[src/rtl/bandit_pkg.sv]
// Shared widths and arbiter state encoding for the bandit agent
// and the client arbiter that fronts it.
package bandit_pkg;

  localparam int ACTION_WIDTH = 8;
  localparam int REWARD_WIDTH = 8;

  localparam logic [1:0] ST_IDLE    = 2'd0;
  localparam logic [1:0] ST_ACTION  = 2'd1;
  localparam logic [1:0] ST_REWARD  = 2'd2;
  localparam logic [1:0] ST_PENALTY = 2'd3;

  typedef enum logic [1:0] {
    S_IDLE    = ST_IDLE,
    S_ACTION  = ST_ACTION,
    S_REWARD  = ST_REWARD,
    S_PENALTY = ST_PENALTY
  } arb_state_t;

endpackage

[src/rtl/bandit_arbiter_if.sv]
// Client-side and agent-side handshake bundle of the bandit arbiter.
// master = arbiter, slave = clients plus agent.
interface bandit_arbiter_if
  import bandit_pkg::*;
#(
  parameter int CLIENTS = 4
) ();

  logic [CLIENTS-1:0]              request;
  logic [CLIENTS-1:0]              grant;
  logic [CLIENTS-1:0]              client_action_valid;
  logic [ACTION_WIDTH-1:0]         client_action_data;
  logic [CLIENTS-1:0]              client_action_ready;
  logic [CLIENTS-1:0]              client_reward_valid;
  logic [REWARD_WIDTH*CLIENTS-1:0] client_reward_data;
  logic [CLIENTS-1:0]              client_reward_ready;
  logic                            bandit_action_valid;
  logic [ACTION_WIDTH-1:0]         bandit_action_data;
  logic                            bandit_action_ready;
  logic                            bandit_reward_valid;
  logic [REWARD_WIDTH-1:0]         bandit_reward_data;
  logic                            bandit_reward_ready;

  modport master (
    input  request,
    input  client_action_ready,
    input  client_reward_valid,
    input  client_reward_data,
    input  bandit_action_valid,
    input  bandit_action_data,
    input  bandit_reward_ready,
    output grant,
    output client_action_valid,
    output client_action_data,
    output client_reward_ready,
    output bandit_action_ready,
    output bandit_reward_valid,
    output bandit_reward_data
  );

  modport slave (
    output request,
    output client_action_ready,
    output client_reward_valid,
    output client_reward_data,
    output bandit_action_valid,
    output bandit_action_data,
    output bandit_reward_ready,
    input  grant,
    input  client_action_valid,
    input  client_action_data,
    input  client_reward_ready,
    input  bandit_action_ready,
    input  bandit_reward_valid,
    input  bandit_reward_data
  );

endinterface

[src/rtl/rr_select.sv]
// Round-robin picker: first requester after the pointer, wrapping.
// Purely combinational.
module rr_select #(
  parameter int CLIENTS = 4,
  parameter int IW      = $clog2(CLIENTS)
) (
  input  logic [CLIENTS-1:0] i_request,
  input  logic [IW-1:0]      i_pointer,
  output logic [CLIENTS-1:0] o_onehot,
  output logic [IW-1:0]      o_index
);

  localparam logic [IW:0] NC = (IW+1)'(CLIENTS);

  always_comb begin
    logic        w_found;
    logic [IW:0] w_c;
    o_onehot = '0;
    o_index  = '0;
    w_found  = 1'b0;
    w_c      = '0;
    for (int i = 1; i <= CLIENTS; i++) begin
      w_c = {1'b0, i_pointer} + (IW+1)'(i);
      if (w_c >= NC) w_c = w_c - NC;
      if (!w_found && i_request[w_c[IW-1:0]]) begin
        w_found              = 1'b1;
        o_onehot[w_c[IW-1:0]] = 1'b1;
        o_index              = w_c[IW-1:0];
      end
    end
  end

endmodule

[src/rtl/bandit_arbiter.sv]
// Shares one bandit agent among several clients: round-robin grant,
// action forward, reward return, and a penalty when a reward is late.
module bandit_arbiter
  import bandit_pkg::*;
#(
  parameter int                      CLIENTS = 4,
  parameter int                      TIMEOUT = 255,
  parameter logic [REWARD_WIDTH-1:0] PENALTY = 8'h80
) (
  input  logic             clock,
  input  logic             reset,
  bandit_arbiter_if.master bus,
  output logic [7:0]       timeouts
);

  localparam int         IW  = $clog2(CLIENTS);
  localparam logic [7:0] TMO = 8'(TIMEOUT);

  arb_state_t              r_state, w_state;
  logic [CLIENTS-1:0]      r_grant, w_grant;
  logic [CLIENTS-1:0]      w_pick;
  logic [IW-1:0]           r_ptr, w_ptr, w_pick_idx;
  logic [7:0]              r_timer, w_timer;
  logic [7:0]              r_timeouts, w_timeouts;
  logic                    w_act_rdy, w_rew_vld;
  logic [REWARD_WIDTH-1:0] w_rew_data;

  rr_select #(
    .CLIENTS (CLIENTS),
    .IW      (IW)
  ) u_rr (
    .i_request (bus.request),
    .i_pointer (r_ptr),
    .o_onehot  (w_pick),
    .o_index   (w_pick_idx)
  );

  assign bus.grant              = r_grant;
  assign bus.client_action_data = bus.bandit_action_data;
  assign timeouts               = r_timeouts;

  always_ff @(posedge clock) begin
    if (reset) begin
      r_state    <= S_IDLE;
      r_grant    <= '0;
      r_ptr      <= IW'(CLIENTS - 1);
      r_timer    <= '0;
      r_timeouts <= '0;
    end else begin
      r_state    <= w_state;
      r_grant    <= w_grant;
      r_ptr      <= w_ptr;
      r_timer    <= w_timer;
      r_timeouts <= w_timeouts;
    end
  end

  always_comb begin
    w_state    = r_state;
    w_grant    = r_grant;
    w_ptr      = r_ptr;
    w_timer    = r_timer;
    w_timeouts = r_timeouts;
    w_act_rdy  = |(r_grant & bus.client_action_ready);
    w_rew_vld  = |(r_grant & bus.client_reward_valid);
    w_rew_data = '0;
    for (int i = 0; i < CLIENTS; i++) begin
      if (r_grant[i]) begin
        w_rew_data = bus.client_reward_data[i*REWARD_WIDTH +: REWARD_WIDTH];
      end
    end
    bus.client_action_valid = '0;
    bus.client_reward_ready = '0;
    bus.bandit_action_ready = 1'b0;
    bus.bandit_reward_valid = 1'b0;
    bus.bandit_reward_data  = '0;
    unique case (r_state)
      S_IDLE: begin
        if (|bus.request) begin
          w_state = S_ACTION;
          w_grant = w_pick;
          w_ptr   = w_pick_idx;
        end
      end
      S_ACTION: begin
        bus.client_action_valid =
          r_grant & {CLIENTS{bus.bandit_action_valid}};
        bus.bandit_action_ready = w_act_rdy;
        if (bus.bandit_action_valid && w_act_rdy) begin
          w_state = S_REWARD;
          w_timer = TMO;
        end
      end
      S_REWARD: begin
        bus.client_reward_ready =
          r_grant & {CLIENTS{bus.bandit_reward_ready}};
        bus.bandit_reward_valid = w_rew_vld;
        bus.bandit_reward_data  = w_rew_data;
        // A reply on the last budget cycle still beats the watchdog.
        if (w_rew_vld && bus.bandit_reward_ready) begin
          w_state = S_IDLE;
          w_grant = '0;
        end else if (r_timer == 8'd0) begin
          w_state = S_PENALTY;
        end else begin
          w_timer = r_timer - 8'd1;
        end
      end
      S_PENALTY: begin
        bus.bandit_reward_valid = 1'b1;
        bus.bandit_reward_data  = PENALTY;
        if (bus.bandit_reward_ready) begin
          w_state = S_IDLE;
          w_grant = '0;
          if (r_timeouts != 8'hff) w_timeouts = r_timeouts + 8'd1;
        end
      end
      default: ;
    endcase
    if (reset) begin
      bus.client_action_valid = '0;
      bus.client_reward_ready = '0;
      bus.bandit_action_ready = 1'b0;
      bus.bandit_reward_valid = 1'b0;
      bus.bandit_reward_data  = '0;
    end
  end

endmodule
[src/flat_wrapper.sv]
// flat-port wrapper written by rule: the top's interface ports become plain ports
module bandit_arbiter_flat import bandit_pkg::*;
#(
  parameter int                      CLIENTS = 4,
  parameter int                      TIMEOUT = 255,
  parameter logic [REWARD_WIDTH-1:0] PENALTY = 8'h80
)
  (clock, reset, timeouts, bus_request, bus_client_action_ready, bus_client_reward_valid, bus_client_reward_data, bus_bandit_action_valid, bus_bandit_action_data, bus_bandit_reward_ready, bus_grant, bus_client_action_valid, bus_client_action_data, bus_client_reward_ready, bus_bandit_action_ready, bus_bandit_reward_valid, bus_bandit_reward_data);
  bandit_arbiter_if #(.CLIENTS(CLIENTS)) bus_i ();
  input  logic clock;
  input  logic reset;
  output logic [7:0] timeouts;
  input wire logic [$bits(bus_i.request)-1:0] bus_request;
  input wire logic [$bits(bus_i.client_action_ready)-1:0] bus_client_action_ready;
  input wire logic [$bits(bus_i.client_reward_valid)-1:0] bus_client_reward_valid;
  input wire logic [$bits(bus_i.client_reward_data)-1:0] bus_client_reward_data;
  input wire logic [$bits(bus_i.bandit_action_valid)-1:0] bus_bandit_action_valid;
  input wire logic [$bits(bus_i.bandit_action_data)-1:0] bus_bandit_action_data;
  input wire logic [$bits(bus_i.bandit_reward_ready)-1:0] bus_bandit_reward_ready;
  output wire logic [$bits(bus_i.grant)-1:0] bus_grant;
  output wire logic [$bits(bus_i.client_action_valid)-1:0] bus_client_action_valid;
  output wire logic [$bits(bus_i.client_action_data)-1:0] bus_client_action_data;
  output wire logic [$bits(bus_i.client_reward_ready)-1:0] bus_client_reward_ready;
  output wire logic [$bits(bus_i.bandit_action_ready)-1:0] bus_bandit_action_ready;
  output wire logic [$bits(bus_i.bandit_reward_valid)-1:0] bus_bandit_reward_valid;
  output wire logic [$bits(bus_i.bandit_reward_data)-1:0] bus_bandit_reward_data;
  assign bus_i.request = bus_request;
  assign bus_i.client_action_ready = bus_client_action_ready;
  assign bus_i.client_reward_valid = bus_client_reward_valid;
  assign bus_i.client_reward_data = bus_client_reward_data;
  assign bus_i.bandit_action_valid = bus_bandit_action_valid;
  assign bus_i.bandit_action_data = bus_bandit_action_data;
  assign bus_i.bandit_reward_ready = bus_bandit_reward_ready;
  assign bus_grant = bus_i.grant;
  assign bus_client_action_valid = bus_i.client_action_valid;
  assign bus_client_action_data = bus_i.client_action_data;
  assign bus_client_reward_ready = bus_i.client_reward_ready;
  assign bus_bandit_action_ready = bus_i.bandit_action_ready;
  assign bus_bandit_reward_valid = bus_i.bandit_reward_valid;
  assign bus_bandit_reward_data = bus_i.bandit_reward_data;
  bandit_arbiter #(.CLIENTS(CLIENTS), .TIMEOUT(TIMEOUT), .PENALTY(PENALTY)) u_core (.clock(clock), .reset(reset), .bus(bus_i), .timeouts(timeouts));
endmodule
[config.mk]
export PLATFORM = asap7
export DESIGN_NAME = bandit_arbiter_flat
export DESIGN_NICKNAME = d
export VERILOG_FILES = /design/src/rtl/bandit_pkg.sv /design/src/rtl/bandit_arbiter_if.sv /design/src/rtl/rr_select.sv /design/src/rtl/bandit_arbiter.sv /design/src/flat_wrapper.sv
export SDC_FILE = /design/constraint.sdc
export NUM_CORES = 1
export LEC_CHECK = 0
export ABC_AREA = 1
export BUFFER_PORTS_ARGS = -buffer_cell BUFx2_ASAP7_75t_R
export CAP_MARGIN = 20
export CORE_AREA = 1 1 9.6 9.8
export CORNER = TC
export CTS_CLUSTER_DIAMETER = 5
export DETAILED_ROUTE_END_ITERATION = 16
export DIE_AREA = 0 0 10.6 10.8
export GPL_TIMING_DRIVEN = 0
export PLACE_DENSITY_LB_ADDON = 0.08
export REMOVE_ABC_BUFFERS = 1
export SLEW_MARGIN = 25
export SYNTH_ARGS = -nofsm -noshare
export SYNTH_HDL_FRONTEND = slang
export SYNTH_SLANG_ARGS = --single-unit
[constraint.sdc]
# times in ps, capacitances in fF
create_clock -name clock -period 242 [get_ports clock]
set_input_delay 24.2 -clock clock [delete_from_list [all_inputs] [get_ports clock]]
set_output_delay 24.2 -clock clock [all_outputs]
set_load 2 [all_outputs]
; ---- Word-level counts from Yosys, hierarchy flattened
; Index checks and enable logic that the tools add are counted.
[word_totals]
register_bits = 24
latch_bits = 0
ram_bits = 0
romBits = 0
output_inout_bits = 38
n_memories = 0
[classes]
add_sub_neg = 10
n_mul = 0
n_div = 0
n_lt_le_gt_ge = 12
eq_ne = 11
n_shift = 0
mux = 59
bitwise_logic = 7
n_reduce_logical = 24
[ops]
columns = operator, count
row1 = $mux W8, 8
row2 = $mux W4, 11
row3 = $pmux W8 S2, 2
row4 = $mux W2, 13
row5 = $and A4 B4 Y4, 4
row6 = $mux W1, 14
row7 = $ge A3 B3 Y1 const B, 4
row8 = $lt A2 B3 Y1 const B, 4
row9 = $or A4 B4 Y4, 3
row10 = $pmux W4 S3, 1
row11 = $reduce_and A4 Y1, 3
row12 = $reduce_or A4 Y1, 3
row13 = $logic_and A1 B1 Y1, 9
row14 = $add A8 B1 Y8 const B, 1
row15 = $bmux W1 S2, 4
row16 = $demux W1 S2, 4
row17 = $ge A2 B1 Y1 const B, 4
row18 = $logic_not A8 Y1, 1
row19 = $ne A8 B8 Y1 const B, 1
row20 = $pmux W2 S4, 1
row21 = $sub A2 B1 Y2 const B, 4
row22 = $sub A8 B1 Y8 const B, 1
row23 = $add A2 B2 Y3 const B, 2
row24 = $ne A2 B1 Y1 const B, 3
row25 = other kinds (13), 18

; ---- Longest topological paths before layout
; Gate-level depths: netlist of run 1.
[depth]
depth_word = 17
mapped_depth = 10
depth_no_buf = 10

; ---- Modules after synthesis
; A second synthesis of run 1 with hierarchy kept.
[unflattened]
hier_cells = 360
hier_area_um2 = 40.387
[by_module_without_submodules]
columns = module, instances, cells_per_inst, area_per_inst_um2
row1 = bandit_arbiter, 1, 285, 32.309
row2 = rr_select, 1, 75, 8.077

; ---- Least setup slack after synthesis of run 1
; Ideal clock, no wire load.
[synth_path]
path_type = register to register
start = register u_core.r_timer[1]
end = register u_core.r_timer[0]
setup_ps = 21.5
arrival_ps = 255.1
slack_ps = -34.7
stages_incl_launch_ff = 8
n_path_buf = 0
period_less_slack_ps = 276.7
cell_sequence = DFFHQNx1 -> AND3x4 -> AND3x4 -> AOI21x1 -> AOI21x1 -> NOR2x2 -> NAND2x2 -> AOI21x1
[synth_via]
elab_chain_cells = 3
[synth_rtl]
columns = item, line
row1 = from (decl), bandit_arbiter.sv:23  ; logic [7:0] r_timer, w_timer;
row2 = from (signal assigned), bandit_arbiter.sv:53  ; r_timer <= w_timer;
row3 = $logic_not A8 Y1, bandit_arbiter.sv:103  ; end else if (r_timer == 8'd0) begin
row4 = $ne A2 B2 Y1 (no line), n/a
row5 = $reduce_and A4 Y1 (no line), n/a
; No other way between the ends.
; A chain may end at the register's enable or synchronous reset.

; ---- Worst setup path after layout of run 1
[layout_path]
start = register u_core.r_grant[1] (netlist: u_core.bus.grant[1])
end = output port bus_bandit_reward_data[6]
[layout_via]
elab_chain_cells = 5
[layout_rtl]
columns = item, line
row1 = from (decl), bandit_arbiter.sv:20  ; logic [CLIENTS-1:0] r_grant, w_grant;
row2 = from (signal assigned), bandit_arbiter.sv:51  ; r_grant <= w_grant;
row3 = $mux W8 (3 in series), bandit_arbiter.sv:68  ; if (r_grant[i]) begin
row4 = $pmux W8 S2, bandit_arbiter.sv:77  ; unique case (r_state)
row5 = $mux W8, bandit_arbiter.sv:120  ; if (reset) begin
row6 = to (decl), flat_wrapper.sv:26  ; output wire logic [$bits(bus_i.bandit_reward_data)-1:0] bus_bandit_reward_data;
; No other way between the ends.

==> impl_metrics.ini, run 1 <==
[status]
status = complete, but fails checks
failed_checks = setup timing

[timing]
clock_skew_ps = 6.34
setup_tns_ps = -898
rsz0062_at_grt = true
max_freq_ghz = 3.60
worst_slew_pin_slew_ps = 54.6
fin_crit_sh_pct = 115
finalHoldViolCount = 0
finalSetupViolations = 42
max_slew_margin_pct = 82.9
fin_crit_ps = 277
timing.hold.ws_ps = 12.1
finalWorstSetupSlack_ps = -35.4
timing.final.max_slew_violations = 0

[layout]
final_util_pct = 63.1
synthToLayoutAreaGrowth_pct = 38.0
finalNetCount = 471
drive_above_1_share_pct = 52.4
antenna_cells = 0
final_cells = 478

[worst_setup_path]
cp.arrival_ps = 253
crit_fanout = 8
cp-end-kind = primary output
r2r_end = u_core.r_ptr[0]
r2r_start = u_core.r_ptr[0]
worstPathRequired_ps = 218
reg2reg_depth = 9
cp-startpoint = u_core.bus.grant[1]
endpoint = bus_bandit_reward_data[6]
critical_path_class = reg -> out
startpoint_type = register
reg2reg_slack_ps = -35

[placement]
dp.cells = 423
portBuffers = 77
place_congestion = 0.534
place_ws_ps = -102
dp_hpwl_um = 558

[yosys]
synth_flop_cell = DFFHQNx1
syn_area_per_cell_um2 = 0.111
ys_async_sr_fraction_pct = 0
syn_inst = 303
ys_warn_count = 1
ys_types = 34
yosys.area.top_type = DFFHQNx1
yosys-top-cells-area = DFFHQNx1 (21%), AOI21x1 (8.7%), NAND2x1 (8.3%)
yosysSeqAreaShare_pct = 20.8
synthTopCellsByCount = INVx1 (33), NAND2x1 (32), NOR2x1 (28)
ys_ff_latch = 24
yosys.cell_count.top_type = INVx1
syn-cell-area_um2 = 33.7
yosysTopAreaCellShare_pct = 20.8

[cts]
cts_tree = done
cts_sinks = 24
clockRootBuffer = BUFx2
insertion_delay_ps = 52
clkSlewWorstSetupHoldPaths_ps = 41
h-tree-depth = 1
cts.path.max_buffers = 2
numCtsBuffers = 3

[detailed_routing]
m2Wirelength_um = 318
m3_wirelength_um = 371
m4_length_um = 84
drt_wl_total_um = 801
dr_total_vias = 3025
maxUsedRoutingLayer = M6
wl_per_cell_um = 1.68
post-route-drc-count = 0
post_drt_via_cell_ratio = 6.33
ant_nets = 0
drt-pass1-iter-count = 4
drt_iter0_drc = 94

[global_route]
grt-ovfl-total = 0
grt_max_degree = 16
grt_usage_pct = 8.69
first_global_vias = 2857
grt_pass1_wl_mm = 1.29

[floorplanning]
die-height_um = 10.8
io_pins = 94
rows = 32
fp.dieArea_um2 = 114
fp.dieW_um = 10.6
start_util_pct = 45.7
core_area_um2 = 73.7

[power_and_ir_drop]
ir_drop_mv = 5.97
leakage_nw = 49.4
power_density_nw_per_um2 = 24800

[hold_path]
hp-class = in -> reg
hold_path_depth = 4

[flow_run]
maxCapViolCount = 0
-- where the power goes --
| group | internal, mW | switching (mW) |
|---|---|---|
| registers | 0.186 | 0.0356 |
| clock network | 0.0147 | 0.0380 |
| logic | 0.421 | 0.458 |
-- layer usage --
| layer | global-route usage [%] | vias up |
|---|---|---|
| M6 | 0.569 | 0 |
| M4 | 2.25 | 32 |
| M7 | 0 | - |
| M5 | 1.85 | 8 |
| M1 | - | 1233 |
| M2 | 20.0 | 1599 |
| M3 | 17.6 | 153 |
-- cell usage in the layout (no fill, tap or decap), types with 10 or more instances in the layout --
| cell type | instances |
|---|---|
| BUFx2 | 65 |
| BUFx3 | 46 |
| INVx1 | 28 |
| NAND2x1 | 26 |
| AOI21x1 | 25 |
| OAI21x1 | 24 |
| NOR2x1 | 23 |
| DFFHQNx1 | 19 |
| BUFx6f | 17 |
| AO21x1 | 16 |
| AND3x1 | 14 |
| OA21x2 | 13 |
| AND2x2 | 11 |
| NOR2x2 | 10 |
-- critical path, cell delays in order, from the launching register on --
cell and delay (ps):
DFFHQNx1 63, INVx3 17, NOR2x2 20, AO221x1 34, OA21x2 18, OA211x2 30, BUFx3 21
-- flip-flops by register name (all words and copies together) (netlist names) --
name / count
u_core.r_state: 2
u_core.timeouts: 8
u_core.bus.grant: 4
u_core.r_ptr: 2
u_core.r_timer: 8
-- area by class of cell --
type | instances | area, um2
multi-input cells | 219 | 23.9
flip-flops and latches | 24 | 7.07
inverters | 40 | 2.06
repair buffers | 127 | 11.3
clock buffers | 3 | 0.219
fillers | 434 | 27.2
clock inverters | 1 | 0.0729
well taps | 64 | 1.87
-- worst min path at each step --
stage | to | slack, ps | start
floorplan | u_core.bus.grant[2] | 19 | reset
global placement | bus_client_action_data[0] | 48 | bus_bandit_action_data[0]
detailed placement | bus_client_action_data[0] | 48 | bus_bandit_action_data[0]
CTS | u_core.r_ptr[0] | 12 | reset
global route | u_core.r_ptr[0] | 11 | reset
finish | u_core.r_ptr[0] | 12 | reset
-- per-stage QoR --
step                area [um2]  power, mW
floorplan                 31.9      0.829
global placement          39.4      0.909
detailed placement        39.4      0.914
CTS                       46.0       1.14
global route              46.5       1.20
finish                    46.5       1.15
-- cell families (layout without fill, tap and decap cells) --
family / Yosys count / count (layout) / synth area share (%)
compound gates: 100 / 100 / 33.9
xor+xnor: 6 / 6 / 2.86
buf+inv: 61 / 171 / 11.0
flops: 24 / 24 / 20.8
simple gates: 112 / 113 / 31.5
-- repair_timing --
item	4_1_cts	5_1_grt
hold buffers	3	0
gates resized for setup	59	3
endpoints found under the setup margin	43	42
hold endpoints to repair	6	0
pin swaps	48	16
setup buffers	43	3
gates cloned	2	0
No activity file was read; power rests on OpenSTA's default activity.
==> run 2, diff against run 1 <==
--- a/config.mk
+++ b/config.mk
@@ -5,14 +5,13 @@
 export SDC_FILE = /design/constraint.sdc
 export NUM_CORES = 1
 export LEC_CHECK = 0
-export ABC_AREA = 1
 export BUFFER_PORTS_ARGS = -buffer_cell BUFx2_ASAP7_75t_R
 export CAP_MARGIN = 20
-export CORE_AREA = 1 1 9.6 9.8
+export CORE_AREA = 1 1 9.4 9.6
 export CORNER = TC
 export CTS_CLUSTER_DIAMETER = 5
 export DETAILED_ROUTE_END_ITERATION = 16
-export DIE_AREA = 0 0 10.6 10.8
+export DIE_AREA = 0 0 10.4 10.6
 export GPL_TIMING_DRIVEN = 0
 export PLACE_DENSITY_LB_ADDON = 0.08
 export REMOVE_ABC_BUFFERS = 1
==> impl_metrics.ini, run 2 <==
[layout]
nFillCells = 402
synthToLayoutAreaGrowth_pct = 35.9
final_cell_mix = BUFx2 (69), BUFx3 (35), INVx1 (23)
drive_above_1_share_pct = 59.2
final_common_cell = BUFx2
finalNetCount = 427
antenna_cells = 0
final_util_pct = 60.3
final_cells = 432

[placement]
place_congestion = 0.520
dp.cells = 387
place_ws_ps = -45.9
portBuffers = 77
dp_hpwl_um = 559

[timing]
finalHoldViolCount = 0
finalSetupViolations = 33
max_slew_margin_pct = 44.4
setup_tns_ps = -749
fin_crit_sh_pct = 117
worst_slew_pin_slew_ps = 178
clock_skew_ps = 6.74
rsz0062_at_grt = true
finalWorstSetupSlack_ps = -41.9
fin_crit_ps = 284
max_freq_ghz = 3.52
timing.final.max_slew_violations = 0

[yosys]
yosysSeqAreaShare_pct = 22.5
yosys-top-cells-area = DFFHQNx1 (23%), OA211x2 (7.9%), AND2x2 (6.8%)
yosysTopAreaCellShare_pct = 22.5
syn_inst = 270
ys_types = 34
ys_async_sr_fraction_pct = 0
syn-cell-area_um2 = 31.1
synthTopCellsByCount = AND2x2 (24), AND3x1 (24), DFFHQNx1 (24), INVx1 (24), OA211x2 (21)
ys_warn_count = 1
yosys.area.top_type = DFFHQNx1
syn_area_per_cell_um2 = 0.115
ys_ff_latch = 24
synth_flop_cell = DFFHQNx1

[detailed_routing]
drt_wl_total_um = 799
dr_total_vias = 2941
wl_per_cell_um = 1.85
drt-pass1-iter-count = 4
post-route-drc-count = 0
drt_iter0_drc = 131
ant_nets = 0
post_drt_via_cell_ratio = 6.81

[global_route]
grt-ovfl-total = 0
first_global_vias = 2621
grt_pass1_wl_mm = 1.23
grt_usage_pct = 8.42
grt_max_degree = 26

[worst_setup_path]
path_cells = AND2x4 -> AO221x1 -> OA211x2 -> OA31x2 -> BUFx6f
cp-end-kind = primary output
cp_num_buf_inv = 1
worstPathRequired_ps = 218
startpoint_type = register
reg2reg_slack_ps = -24
cp_top_family = compound AO/OA/AOI/OAI gates
slowest_delay_ps = 70
crit_fanout = 8
cp_slowest_cell = DFFHQNx1
cp.arrival_ps = 260
critical_path_class = reg -> out

[floorplanning]
core_area_um2 = 70.1
fp.dieW_um = 10.4
fp.dieArea_um2 = 110
rows = 31
die-height_um = 10.6
start_util_pct = 44.4
io_pins = 94

[status]
status = complete, but fails checks
failed_checks = setup timing

[cts]
insertion_delay_ps = 53
clockRootBuffer = BUFx2
cts_tree = done
cts.path.max_buffers = 2
cts_sinks = 24
clkSlewWorstSetupHoldPaths_ps = 43
numCtsBuffers = 3
h-tree-depth = 1

[hold_path]
hp-class = in -> reg

[power_and_ir_drop]
power_density_nw_per_um2 = 18600
leakage_nw = 45.6
ir_drop_mv = 4.21

[flow_run]
maxCapViolCount = 0
==> run 2: changes by cell type after synthesis, moves of 5 or more <==
cell	previous run	this run
AOI21x1	25	7
NAND2x1	32	18
XOR2x2	6	0
AND3x1	14	24
OA211x2	8	21
AND2x2	11	24
OR4x1	1	6
NOR2x1	28	7
OA21x2	13	19
AO21x1	16	11
INVx1	33	24
OR3x1	4	10
OAI21x1	24	4
==> run 2: area by class of cell <==
cell class / instances / area [um2] / share of cell area [%]
Timing Repair Buffer: 115 / 9.91 / 23.5
Multi-Input combinational cell: 197 / 21.6 / 51.2
Clock inverter: 1 / 0.0729 / 0.172
Sequential cell: 24 / 7.06 / 16.7
Timing Repair inverter: 1 / 0.0729 / 0.172
Clock buffer: 3 / 0.219 / 0.517
Inverter: 29 / 1.49 / 3.52
Tap cell: 62 / 1.81 / 4.28
==> run 2: metal layers <==
metal  vias up  wire length, um  global-route usage, %
M7           -                0                      0
M6           0                3                  0.580
M5           8               27                   1.58
M4          33               76                   2.14
M3         158              341                   14.5
M2        1561              349                   22.4
M1        1181                -                      -
==> run 2: worst paths after layout <==
path	start	to	cells after the start
worst min register to register	u_core.timeouts[5]	u_core.timeouts[5]	1
worst min-delay path	reset	u_core.r_timer[7]	3
worst max-delay path	u_core.bus.grant[1]	bus_bandit_reward_data[7]	5
worst max register to register	u_core.bus.grant[1]	u_core.r_timer[5]	6
==> run 2: what timing repair did <==
action	CTS	global route
endpoints found under the setup margin	42	37
endpoints found under the hold margin	2	0
gates cloned	2	1
pin swaps	26	19
hold buffers	2	0
gates resized for setup	38	9
setup buffers	31	5
==> run 2: stage by stage <==
step,power (mW),instance area (um2),hold slack [ps]
floorplan,0.572,29.3,22.3
global placement,0.635,36.7,48.5
detailed placement,0.636,36.7,48.5
CTS,0.768,41.2,3.06
global route,0.817,42.3,3.13
finish,0.786,42.3,4.27
==> run 2: where the power goes <==
group	leakage (nW)	internal, mW	switching, mW
clock network	0.281	0.0147	0.0386
logic	39.8	0.280	0.229
registers	5.52	0.175	0.0479
total	45.6	0.470	0.316
==> run 2: worst reg2reg max path, stage by stage (launching register included) <==
cell and delay, ps:
DFFHQNx1 70, INVx3 23, BUFx3 27, AO22x2 36, OA21x2 35, OR5x1 43, OA211x2 36
==> run 2: kinds of logic after synthesis <==
family	after synthesis	synth area share [%]
AO/OA/AOI/OAI	88	35.2
XOR/XNOR	4	2.06
buffers and inverters	51	10.2
flip-flops	24	22.5
AND/OR/NAND/NOR	103	30.1
==> run 3, diff against run 2 <==
==> constraint.sdc (replaced) <==
# times in ps, capacitances in fF
create_clock -name clock -period 242 [get_ports clock]
set_input_delay 24.2 -clock clock [delete_from_list [all_inputs] [get_ports clock]]
set_output_delay 24.2 -clock clock [all_outputs]
set_load 1 [all_outputs]
==> impl_metrics.ini, run 3 (synthesis results as in run 2) <==
[global_route]
grt_usage_pct = 8.66
grt_pass1_wl_mm = 1.26
first_global_vias = 2636
grt_max_degree = 27
grt-ovfl-total = 0

[timing]
finalSetupViolations = 32
setup_tns_ps = -709
max_freq_ghz = 3.53
worst_slew_pin_slew_ps = 100
max_slew_margin_pct = 68.7
fin_crit_ps = 283
rsz0062_at_grt = true
fin_crit_sh_pct = 117
clock_skew_ps = 5.67
finalWorstSetupSlack_ps = -40.9
timing.final.max_slew_violations = 0
finalHoldViolCount = 0

[floorplanning]
fp.dieW_um = 10.4
core_area_um2 = 70.1
die-height_um = 10.6
start_util_pct = 44.4
io_pins = 94
fp.dieArea_um2 = 110
rows = 31

[worst_setup_path]
cp_top_family = compound AO/OA/AOI/OAI gates
worstPathRequired_ps = 218
crit_fanout = 8
cp.arrival_ps = 259
r2r_end = u_core.r_timer[3]
critical_path_class = reg -> out
cp_num_buf_inv = 1
startpoint_type = register
cp_slowest_cell = DFFHQNx1
slowest_delay_ps = 70
reg2reg_slack_ps = -24
path_cells = AND2x4 -> AO221x1 -> OA211x2 -> OA31x2 -> BUFx3
r2r_start = u_core.bus.grant[1]
cp-end-kind = primary output
reg2reg_depth = 6

[cts]
clkSlewWorstSetupHoldPaths_ps = 43
numCtsBuffers = 3
clockRootBuffer = BUFx2
insertion_delay_ps = 52
cts_sinks = 24
h-tree-depth = 1
cts.path.max_buffers = 2
cts_tree = done

[layout]
final_cell_mix = BUFx2 (65), BUFx3 (48), INVx1 (22), AND2x2 (22)
regArea_um2 = 7.06
antenna_cells = 0
drive_above_1_share_pct = 60.1
final_common_cell = BUFx2
finalNetCount = 430
final_util_pct = 60.5
synthToLayoutAreaGrowth_pct = 36.4
multi_input_area_um2 = 21.8
nFillCells = 396

[power_and_ir_drop]
ir_drop_mv = 4.31
finalPower_mw = 0.793
power_density_nw_per_um2 = 18700
leakage_nw = 45.3

[status]
failed_checks = setup timing
status = complete, but fails checks

[detailed_routing]
drt_wl_total_um = 807
post_drt_via_cell_ratio = 6.85
wl_per_cell_um = 1.86
drt_iter0_drc = 76
dr_total_vias = 2979
drt-pass1-iter-count = 4
post-route-drc-count = 0
ant_nets = 0

[hold_path]
whs_endpoint = u_core.r_timer[7]
hold_path_depth = 3
hp-class = in -> reg
min_from = reset

[flow_run]
maxCapViolCount = 0

[placement]
portBuffers = 77
dp_hpwl_um = 559
place_congestion = 0.520
[run 3: cell types whose count changed in the layout (fill, tap and decap cells not counted)]
cell / delta
AND3x4: +1
BUFx3: +13
INVx2: +1
BUFx2: -4
INVx1: -1
NAND2x1: -1
BUFx6f: -6
AND3x2: -1
NAND2x2: +1
[run 3: worst max path at each step]
stage                   startpoint                   endpoint  cells past startpoint
2_1_floorplan  u_core.bus.grant[2]          u_core.r_timer[5]                      5
6_report       u_core.bus.grant[1]  bus_bandit_reward_data[7]                      5
3_5_place_dp   u_core.bus.grant[3]          u_core.r_timer[5]                      5
5_1_grt        u_core.bus.grant[1]  bus_bandit_reward_data[7]                      5
4_1_cts        u_core.bus.grant[1]  bus_bandit_reward_data[7]                      5
3_3_place_gp   u_core.bus.grant[3]          u_core.r_timer[5]                      5
[run 3: cell type report]
cell class	count	area share, %
Clock buffer	3	0.516
Clock inverter	1	0.172
Inverter	29	3.54
Multi-Input combinational cell	197	51.4
Sequential cell	24	16.6
Tap cell	62	4.26
Timing Repair Buffer	118	23.3
Timing Repair inverter	1	0.172
[run 3: worst register-to-register path: stages, from the launching register on]
cell and delay, ps:
DFFHQNx1 70, INVx3 23, BUFx3 26, AO22x2 36, OA21x2 36, OR5x1 44, OA211x2 36
[run 3: through the flow]
| stage | hold WS (ps) | worst slack, ps | instance area, um2 | instances |
|---|---|---|---|---|
| after global routing | 3.57 | -48.8 | 42.4 | 435 |
| after floorplan | 22.3 | -14.2 | 29.3 | 248 |
| after CTS | 3.61 | -43.7 | 41.6 | 428 |
| after global placement | 48.4 | -48.5 | 36.7 | 387 |
| after detailed placement | 48.4 | -45.9 | 36.7 | 387 |
| final | 5.05 | -40.9 | 42.4 | 435 |
[run 3: metal layers]
| layer | global-route usage, % | vias to the layer above | routed length (um) |
|---|---|---|---|
| M2 | 22.8 | 1577 | 350 |
| M6 | 0.580 | 0 | 3 |
| M1 | - | 1187 | - |
| M7 | 0 | - | 0 |
| M3 | 15.2 | 174 | 341 |
| M5 | 1.66 | 8 | 27 |
| M4 | 2.10 | 33 | 84 |
[run 3: timing repair]
item                                   in CTS  in global routing
gates resized for setup                    46                  4
setup buffers                              33                  7
setup endpoints to repair                  42                 37
gates cloned                                3                  0
endpoints found under the hold margin       2                  0
hold buffers                                1                  0
pin swaps                                  22                 20
[run 3: where the power goes]
group	leakage [nW]	internal (mW)	switching, mW
combinational	39.6	0.287	0.227
sequential	5.52	0.175	0.0496
clock	0.281	0.0147	0.0389
